## src/rtl/alu_writeback_if.sv

```systemverilog
// alu_writeback_if: ALU-result bus into the writeback stage, plus the shared flag/control types.
//   types::flags_t  - architectural flags {S, Z, C, V}
//   types::ctl_t    - per-flag commit enables {C, Z, S, V}
//   master modport  - producer (ALU side): drives in_valid and in_* fields, sees in_ready
//   slave modport   - writeback stage: sees in_valid and in_* fields, drives in_ready
package types;
   typedef struct packed {
      logic s;
      logic z;
      logic c;
      logic v;
   } flags_t;
   typedef struct packed {
      logic c;
      logic z;
      logic s;
      logic v;
   } ctl_t;
endpackage

interface alu_writeback_if #(
   parameter int width = 8,
   parameter int nregs = 4
);
   localparam int aw = $clog2(nregs);
   logic               in_valid;
   logic               in_ready;
   logic [width-1:0]   in_data;
   types::flags_t      in_flags;
   types::ctl_t        in_fmask;
   logic [aw-1:0]      in_rd;
   logic               in_we;
   modport master (output in_valid, in_data, in_flags, in_fmask, in_rd, in_we, input in_ready);
   modport slave (input in_valid, in_data, in_flags, in_fmask, in_rd, in_we, output in_ready);
endinterface

```

## src/rtl/alu_writeback.sv

```systemverilog
// alu_writeback: execute-to-writeback stage; one pipeline register committing into a register file and flag register.
//   clk, rst_n        - clock, asynchronous active-low reset
//   in_bus            - ALU result handshake (valid/ready, data, flags, flag mask, rd, we)
//   wb_stall          - hold the stage register and suppress commit
//   rs1/rs2, rdata1/2 - bypassed register reads (combinational)
//   flags             - bypassed flags for the ALU flag input (combinational)
//   commit_valid/rd/data - trace of the entry committing on this edge
module alu_writeback #(
   parameter int width = 8,
   parameter int nregs = 4,
   localparam int aw = $clog2(nregs)
) (
   input  logic             clk,
   input  logic             rst_n,
   alu_writeback_if.slave   in_bus,
   input  logic             wb_stall,
   input  logic [aw-1:0]    rs1,
   input  logic [aw-1:0]    rs2,
   output logic [width-1:0] rdata1,
   output logic [width-1:0] rdata2,
   output types::flags_t    flags,
   output logic             commit_valid,
   output logic [aw-1:0]    commit_rd,
   output logic [width-1:0] commit_data
);
   logic             valid_q;
   logic             we_q;
   logic [width-1:0] data_q;
   logic [aw-1:0]    rd_q;
   types::flags_t    flags_q;
   types::flags_t    fmask_q;
   types::flags_t    freg;
   types::flags_t    fmask_in;
   types::flags_t    merged;
   logic [width-1:0] rf [nregs];
   logic             accept;
   logic             commit;
   // mask is reordered into flags_t bit order so the merge is a plain bitwise select
   assign fmask_in = '{s: in_bus.in_fmask.s, z: in_bus.in_fmask.z, c: in_bus.in_fmask.c, v: in_bus.in_fmask.v};
   assign merged = types::flags_t'((fmask_q & flags_q) | (~fmask_q & freg));
   assign commit = valid_q && !wb_stall;
   assign in_bus.in_ready = !valid_q || !wb_stall;
   assign accept = in_bus.in_valid && in_bus.in_ready;
   always_ff @(posedge clk or negedge rst_n) begin
      if (!rst_n) begin
         valid_q <= 1'b0;
         we_q    <= 1'b0;
         data_q  <= '0;
         rd_q    <= '0;
         flags_q <= '0;
         fmask_q <= '0;
         freg    <= '0;
         for (int i = 0; i < nregs; i++) rf[i] <= '0;
      end else begin
         if (commit) begin
            if (we_q) rf[rd_q] <= data_q;
            freg <= merged;
         end
         if (accept) begin
            valid_q <= 1'b1;
            we_q    <= in_bus.in_we;
            data_q  <= in_bus.in_data;
            rd_q    <= in_bus.in_rd;
            flags_q <= in_bus.in_flags;
            fmask_q <= fmask_in;
         end else if (commit) begin
            valid_q <= 1'b0;
         end
      end
   end
   // the pending entry shadows the register file and flag register, even while stalled
   assign rdata1 = (valid_q && we_q && rd_q == rs1) ? data_q : rf[rs1];
   assign rdata2 = (valid_q && we_q && rd_q == rs2) ? data_q : rf[rs2];
   assign flags = valid_q ? merged : freg;
   assign commit_valid = commit;
   assign commit_rd = rd_q;
   assign commit_data = data_q;
endmodule

```

## src/flat_wrapper.sv

```systemverilog
// flat-port wrapper written by rule: the top's interface ports become plain ports
module alu_writeback_flat 
#(
   parameter int width = 8,
   parameter int nregs = 4,
   localparam int aw = $clog2(nregs)
)
  (clk, rst_n, wb_stall, rs1, rs2, rdata1, rdata2, flags, commit_valid, commit_rd, commit_data, in_bus_in_valid, in_bus_in_data, in_bus_in_flags, in_bus_in_fmask, in_bus_in_rd, in_bus_in_we, in_bus_in_ready);
  alu_writeback_if #(.width(width), .nregs(nregs)) in_bus_i ();
  input  logic clk;
  input  logic rst_n;
  input  logic wb_stall;
  input  logic [aw-1:0] rs1;
  input  logic [aw-1:0] rs2;
  output logic [width-1:0] rdata1;
  output logic [width-1:0] rdata2;
  output types::flags_t flags;
  output logic commit_valid;
  output logic [aw-1:0] commit_rd;
  output logic [width-1:0] commit_data;
  input wire logic [$bits(in_bus_i.in_valid)-1:0] in_bus_in_valid;
  input wire logic [$bits(in_bus_i.in_data)-1:0] in_bus_in_data;
  input wire logic [$bits(in_bus_i.in_flags)-1:0] in_bus_in_flags;
  input wire logic [$bits(in_bus_i.in_fmask)-1:0] in_bus_in_fmask;
  input wire logic [$bits(in_bus_i.in_rd)-1:0] in_bus_in_rd;
  input wire logic [$bits(in_bus_i.in_we)-1:0] in_bus_in_we;
  output wire logic [$bits(in_bus_i.in_ready)-1:0] in_bus_in_ready;
  assign in_bus_i.in_valid = in_bus_in_valid;
  assign in_bus_i.in_data = in_bus_in_data;
  assign in_bus_i.in_flags = in_bus_in_flags;
  assign in_bus_i.in_fmask = in_bus_in_fmask;
  assign in_bus_i.in_rd = in_bus_in_rd;
  assign in_bus_i.in_we = in_bus_in_we;
  assign in_bus_in_ready = in_bus_i.in_ready;
  alu_writeback #(.width(width), .nregs(nregs)) u_core (.clk(clk), .rst_n(rst_n), .in_bus(in_bus_i), .wb_stall(wb_stall), .rs1(rs1), .rs2(rs2), .rdata1(rdata1), .rdata2(rdata2), .flags(flags), .commit_valid(commit_valid), .commit_rd(commit_rd), .commit_data(commit_data));
endmodule
```

## config.mk

```make
export PLATFORM = asap7
export DESIGN_NAME = alu_writeback_flat
export DESIGN_NICKNAME = d
export VERILOG_FILES = /design/src/rtl/alu_writeback_if.sv /design/src/rtl/alu_writeback.sv /design/src/flat_wrapper.sv
export SDC_FILE = /design/constraint.sdc
export NUM_CORES = 1
export LEC_CHECK = 0
export BUFFER_PORTS_ARGS = -buffer_cell BUFx2_ASAP7_75t_R
export CORE_ASPECT_RATIO = 1.75
export CORE_MARGIN = 1.5
export CORE_UTILIZATION = 30
export CORNER = BC
export CTS_CLUSTER_DIAMETER = 10
export DETAILED_ROUTE_END_ITERATION = 7
export GPL_TIMING_DRIVEN = 0
export PLACE_DENSITY = 0.57
export REMOVE_ABC_BUFFERS = 1
export SLEW_MARGIN = 20
export SYNTH_ARGS = -nofsm -noshare
export SYNTH_HDL_FRONTEND = slang
export SYNTH_SLANG_ARGS = --single-unit
```

## constraint.sdc

```tcl
# times in ps, capacitances in fF
create_clock -name clk -period 175 [get_ports clk]
set_input_delay 35 -clock clk [delete_from_list [all_inputs] [get_ports clk]]
set_output_delay 35 -clock clk [all_outputs]
set_load 2 [all_outputs]
```

==> results of run 1 <==
## critical path, delay by kind of cell
family / cells / cell delay [ps]
AOI/OAI and AO/OA: 1 / 24
and+or+nand+nor: 1 / 28
xor gates and xnor gates: 1 / 44
buffers and inverters: 2 / 61
## power by group through the flow
| stage | clock network (mW) | logic [mW] | registers (mW) |
|---|---|---|---|
| after CTS | 0.267 | 0.883 | 0.878 |
| after global routing | 0.281 | 0.927 | 0.891 |
| after global placement | 0 | 0.756 | 0.907 |
| after floorplan | 0 | 0.595 | 0.887 |
| after detailed placement | 0 | 0.765 | 0.913 |
| final | 0.265 | 0.883 | 0.877 |
## layer usage
metal	vias up	wire length, um	GRT usage	part of all wire
M6	0	0	0	0
M4	32	88	0.01241	0.066
M3	175	750	0.1382	0.56
M5	0	44	0.01867	0.033
M7	-	0	0	0
M2	2308	444	0.1175	0.33
M1	1523	-	-	-
## through the flow
stage	instance area [um^2]	util
2_1_floorplan	52.68	-
3_3_place_gp	60.70	0.3443
3_5_place_dp	60.70	0.3443
4_1_cts	66.43	0.3768
5_1_grt	66.46	0.3770
6_report	66.46	0.3770
## path summary, 6_finish.rpt
path | endpoint | cells after the start | slack (ps)
max reg2reg | u_core.rf[0]$_DFFE_PN0P_ | 6 | -21
max in group asynchronous | u_core.fmask_q[1]$_DFFE_PN0P_ | 1 | 115
min in group asynchronous | u_core.rf[0]$_DFFE_PN0P_ | 1 | 21
min reg2reg | u_core.rf[30]$_DFFE_PN0P_ | 1 | 40
min | u_core.valid_q$_DFFE_PN0P_ | 2 | 21
max | rdata1[6] | 5 | -74
## registers in the layout, summed over array words and instances (netlist names)
register and count:
u_core.rf 32, u_core.commit_rd 2, u_core.fmask_q 4, u_core.flags_q 4, u_core.commit_data 8, u_core.we_q 1
u_core.valid_q 1, u_core.freg 4
## cells in the mapped netlist (2+ instances only)
| library cell | n | area, um^2 |
|---|---|---|
| AND3x1 | 4 | 0.3499 |
| AND4x1 | 16 | 1.633 |
| AND5x1 | 8 | 0.9331 |
| AO21x1 | 20 | 1.750 |
| AOI21x1 | 24 | 2.799 |
| BUFx12f | 2 | 0.5249 |
| BUFx2 | 24 | 1.750 |
| BUFx3 | 5 | 0.4374 |
| BUFx6f | 4 | 0.5832 |
| DFFASRHQNx1 | 56 | 21.23 |
| INVx1 | 38 | 1.662 |
| INVx2 | 2 | 0.1166 |
| NAND2x1 | 45 | 3.937 |
| NOR2x1 | 6 | 0.5249 |
| NOR3x2 | 2 | 0.5832 |
| OA211x2 | 51 | 5.949 |
| OA21x2 | 16 | 1.633 |
| OA31x2 | 16 | 3.499 |
| OR3x1 | 4 | 0.3499 |
| OR4x1 | 16 | 1.633 |
| OR5x1 | 4 | 0.4666 |
| XNOR2x2 | 4 | 0.6415 |
## area by class of cell
| class | instances | area [um^2] |
|---|---|---|
| timing repair buffer | 88 | 8.325 |
| tie | 56 | 2.449 |
| multi-input combinational | 242 | 27.69 |
| fill | 869 | 109.8 |
| clock buffer | 6 | 0.6853 |
| inverter | 40 | 2.027 |
| tap | 130 | 3.791 |
| sequential | 56 | 21.23 |
| timing repair inverter | 1 | 0.08748 |
| clock inverter | 2 | 0.1750 |
## logic make-up after synthesis
kind of cell    after synthesis  synth area share
other cells                   1         0.0008165
compound gates              128            0.2940
simple gates                108            0.2022
xor+xnor                      4           0.01198
flops                        56            0.3963
buf+inv                      75           0.09472
## repair_timing
item	in CTS	in global routing
setup endpoints to repair	85	60
resized for setup	56	8
setup buffers	31	1
pin swaps	25	10
cloned	3	0
==> impl_results.md, run 1 <==
- Latest clock arrival within the worst-skew pair: 45 ps
- Root Driver: BUFx4
- Tcrit/Tclk final: 1.423
- P&R area growth vs syn: 24.06%
- Type of the worst min-delay path: input port to register
- Unrepaired setup endpoints after global routing: yes
- Via count: 4038
- Critical-path top delay cell: BUFx2
- Commonest non-fill, non-tap cells in the layout: DFFASRHQNx1, TIEHIx1, OA211x2, NAND2x1, BUFx3
- Synth Cell Area: 53.57 um^2
- Routed len/inst: 2.138 um
- DRT antenna net count: 0
- Share of layout cells above drive strength 1: 0.4155
- Setup ws final: -74.11 ps
- Syn_area_per_cell: 0.1440 um^2
- I/O pins: 59
- Reg2reg start: u_core.commit_rd[1]$_DFFE_PN0P_
- Dpl hpwl: 940.6 um
- Layout net count: 517
- Ys async rst share: 1.000
- Antenna diodes: 0
- CTS Buf Count: 5
- Hold Worst Slack: 20.88 ps
- Yosys cell types: 27
- Gate power share: 0.436
- WP data arrival: 214 ps
- Drt first-iter violations: 113
- Non-filler cells, final: 621
- Critical path startpoint category: input port
- Final Skew: 2.872 ps
- DRC: 0
- Routability cong.: 0.5274
- Pwr dens: 30460 nW/um^2
- First-pass GRT wire length: 2082 um
- Slew @ Worst Pin: 193.8 ps
- Max Root-Sink Buffers: 2
- Global Route Usage Sum: 0.05992
- Maxcap violations: 0
- Crit path from: rs1[1]
- Post-route minimum period: 249.1 ps
- Hold Crit Start: wb_stall
- Placed cells: 580
- Clk pin slew, worst setup/hold paths: 22 ps
- Net Sw Frac: 0.3647
- Failing checks: negative setup slack
- Slew Limit Fails: 0
- Starting Density: 0.3039
- Relative slew slack: 0.3943
- Clk network pwr share: 0.131
- CORE AREA: 176.3 um^2
- Final setup fails: 56
- Seq/Total Area, Yosys: 0.3963
- Sequential cell fraction of total power: 0.433
- IO buf count: 58
- Fin Setup TNS: -1843 ps
- Max Freq: 4.014 GHz
- DRT Pass-1 Iters: 4
- Die area: 270.9 um^2
- Hold-fix buffers at CTS: 0
- CP Cell Sequence: BUFx2 > XNOR2x2 > NOR3x2 > OA31x2 > BUFx3
- DIE HEIGHT: 20.68 um
- Net Switching: 0.7383 mW
- Die W: 13.10 um
- Cell count after synthesis: 372
- #FFs+latches synth: 56
- Rows: 65
- Maximum fanout along the worst path: 34
- Run status: finished with violations
- Clock sink count: 56
- Vias in the first global route: 3826
- Yosys warnings: 1
- CTS tree: done
- Grt total ovfl: 0
- Fin. Hold Viols: 0
- H-tree level count: 2
- CP Class: input port to primary output
- Setup WS pre-CTS: -126.3 ps
- Internal Power: 1.286 mW
- Leak: 32.53 nW
- Ys flop type: DFFASRHQNx1
- Final wirelength: 1328 um
- Tot Pwr: 2.024 mW
- Critical Path RT: 140 ps
- Peak per-stage delay on the critical path: 47 ps
- Vias per Instance: 6.502
- Setup crit end kind: primary output
- VDD IR max: 5.949 mV
- Largest net degree at the start of global routing: 57
Power figures use the tool's default switching activity.
==> run 2, diff against run 1 <==
--- a/config.mk
+++ b/config.mk
@@ -6,6 +6,8 @@
 export NUM_CORES = 1
 export LEC_CHECK = 0
 export BUFFER_PORTS_ARGS = -buffer_cell BUFx2_ASAP7_75t_R
+export CELL_PAD_IN_SITES_DETAIL_PLACEMENT = 1
+export CELL_PAD_IN_SITES_GLOBAL_PLACEMENT = 1
 export CORE_ASPECT_RATIO = 1.75
 export CORE_MARGIN = 1.5
 export CORE_UTILIZATION = 30
@@ -13,7 +15,7 @@
 export CTS_CLUSTER_DIAMETER = 10
 export DETAILED_ROUTE_END_ITERATION = 7
 export GPL_TIMING_DRIVEN = 0
-export PLACE_DENSITY = 0.57
+export PLACE_DENSITY = 0.66
 export REMOVE_ABC_BUFFERS = 1
 export SLEW_MARGIN = 20
 export SYNTH_ARGS = -nofsm -noshare
==> run 2 against run 1 <==
The flow still finishes with violations (negative setup slack). Flip-flop and latch count did not move. Critical path type is now register to primary output. Utilization fell by 0.066 points. Count of clock-buffer cells in the layout rose by 1. Global-route usage rose by 0.46 points. Setup slack improved by 0.14 ps. Sequential power barely moved. Critical path depth fell by 1. Die area did not move. Cell count fell by 0.16%. Routed wire length rose by 6.3%. Critical endpoint is now rdata1[0]. Largest power group is now registers.
==> impl_results.md, run 2 (same netlist as run 1, synthesis figures left out) <==
- Routed len/inst: 2.277 um
- Starting Density: 0.3039
- Max Root-Sink Buffers: 2
- Fin. Hold Viols: 0
- Pwr dens: 30440 nW/um^2
- VDD IR max: 6.474 mV
- Layout net count: 517
- Crit path max-delay family: flip-flops
- WP data arrival: 214 ps
- Tot Pwr: 2.020 mW
- M2 Resource Use GR: 0.1240
- GR Util M4: 0.01406
- Vias in the first global route: 3951
- Critical path depth in cells: 4
- Filler cells: 1095
- Setup crit end kind: primary output
- Global Route Usage Sum: 0.06454
- Clk pin slew, worst setup/hold paths: 23 ps
- CP Class: register to primary output
- Slew Limit Fails: 0
- Failing checks: negative setup slack
- Leak: 32.66 nW
- Biggest register: u_core.rf
- Largest net degree at the start of global routing: 57
- Unrepaired setup endpoints after global routing: yes
- I/O pins: 59
- Via count: 4023
- Peak per-stage delay on the critical path: 57 ps
- DRT Pass-1 Iters: 3
- R2R depth: 7
- Final setup fails: 71
- First-pass GRT wire length: 2203 um
- Wl on M2: 478 um
- Rows: 65
- H-tree level count: 2
- Latest clock arrival within the worst-skew pair: 45 ps
- Type of the worst min-delay path: input port to asynchronous set/reset pin
- Vias per Instance: 6.489
- CTS tree: done
- Dpl hpwl: 984.8 um
- Busiest grt layer: M3
- Run status: finished with violations
- Clock sink count: 56
- Commonest non-fill, non-tap cells in the layout: DFFASRHQNx1, TIEHIx1, OA211x2, NAND2x1, BUFx3
- R2r setup slk: -35 ps
- Non-filler cells, final: 620
- Reg2reg end: u_core.rf[1]$_DFFE_PN0P_
- Reg2reg start: u_core.valid_q$_DFFE_PN0P_
- Final Skew: 3.639 ps
- Critical-path top delay cell: DFFASRHQNx1
- CORE AREA: 176.3 um^2
- Post-route minimum period: 249.0 ps
- Relative slew slack: 0.3517
- IO buf count: 58
- Antenna diodes: 0
- Tcrit/Tclk final: 1.423
- CTS Buf Count: 5
- Share of layout cells above drive strength 1: 0.4061
- DIE HEIGHT: 20.68 um
- Drt first-iter violations: 84
- Placed cells: 580
- Wire length on M3: 819 um
- Final wirelength: 1412 um
- P&R area growth vs syn: 23.84%
- DRT antenna net count: 0
- Slew @ Worst Pin: 207.5 ps
- Routability cong.: 0.5196
- Max Freq: 4.017 GHz
- DR WL M4: 80 um
- WP buf/inv: 1
- Maximum fanout along the worst path: 8
- Setup ws final: -73.97 ps
- Critical path startpoint category: register
- Maxcap violations: 0
- DRC: 0
- Grt total ovfl: 0
- Critical Path RT: 140 ps
- Root Driver: BUFx4
- Max FFs per register: 32
- M3 global-route usage: 0.1521
- Die W: 13.10 um
- CP Cell Sequence: XNOR2x2 > NOR3x2 > OA31x2 > BUFx3
- Die area: 270.9 um^2
-- run 2: final cells by class --
type                    instances  area (um^2)  share of cell area
flip-flops and latches         56        21.23              0.3200
well taps                     130        3.791             0.05714
repair buffers                 86        8.004              0.1207
inverters                      40        1.983             0.02989
multi-input cells             244        27.98              0.4218
tie cells                      56        2.449             0.03692
clock buffers                   7       0.8165             0.01231
repair inverters                1      0.08748            0.001319
-- run 2: through the flow --
step	setup TNS [ps]	setup WS (ps)	cell area (um^2)	hold slack [ps]	utilization
floorplan	-3142	-73.84	52.68	18.10	-
global placement	-6144	-130.9	60.70	39.47	0.3443
detailed placement	-6243	-131.7	60.70	39.76	0.3443
CTS	-1883	-73.94	65.57	17.31	0.3720
global route	-2333	-81.36	66.34	18.11	0.3763
finish	-2052	-73.97	66.34	17.44	0.3763
-- run 2: timing repair --
action | CTS | global route
cloned | 6 | 0
pin swaps | 47 | 6
setup buffers | 20 | 11
setup endpoints to repair | 85 | 80
gates resized for setup | 50 | 8
hold buffers | 0 | 0
-- run 2: worst max path at each step --
| stage | startpoint | endpoint | slack [ps] |
|---|---|---|---|
| 2_1_floorplan | u_core.valid_q$_DFFE_PN0P_ | flags[0] | -74 |
| 3_3_place_gp | u_core.valid_q$_DFFE_PN0P_ | flags[0] | -131 |
| 3_5_place_dp | u_core.valid_q$_DFFE_PN0P_ | flags[0] | -132 |
| 4_1_cts | u_core.commit_rd[0]$_DFFE_PN0P_ | rdata1[0] | -74 |
| 5_1_grt | u_core.commit_rd[0]$_DFFE_PN0P_ | rdata1[7] | -81 |
| 6_report | u_core.commit_rd[1]$_DFFE_PN0P_ | rdata1[0] | -74 |
-- run 2: routing by layer --
metal  part of all wire  vias to the layer above
M1                    -                     1523
M2                 0.34                     2322
M3                 0.58                      155
M4                0.057                       23
M5                0.023                        0
M6                    0                        0
M7                    0                        -
-- run 2: power by group --
group	switching, mW	internal (mW)	total (mW)
Sequential	0.180	0.699	0.879
Combinational	0.402	0.475	0.877
Clock	0.149	0.115	0.264
Total	0.731	1.29	2.02
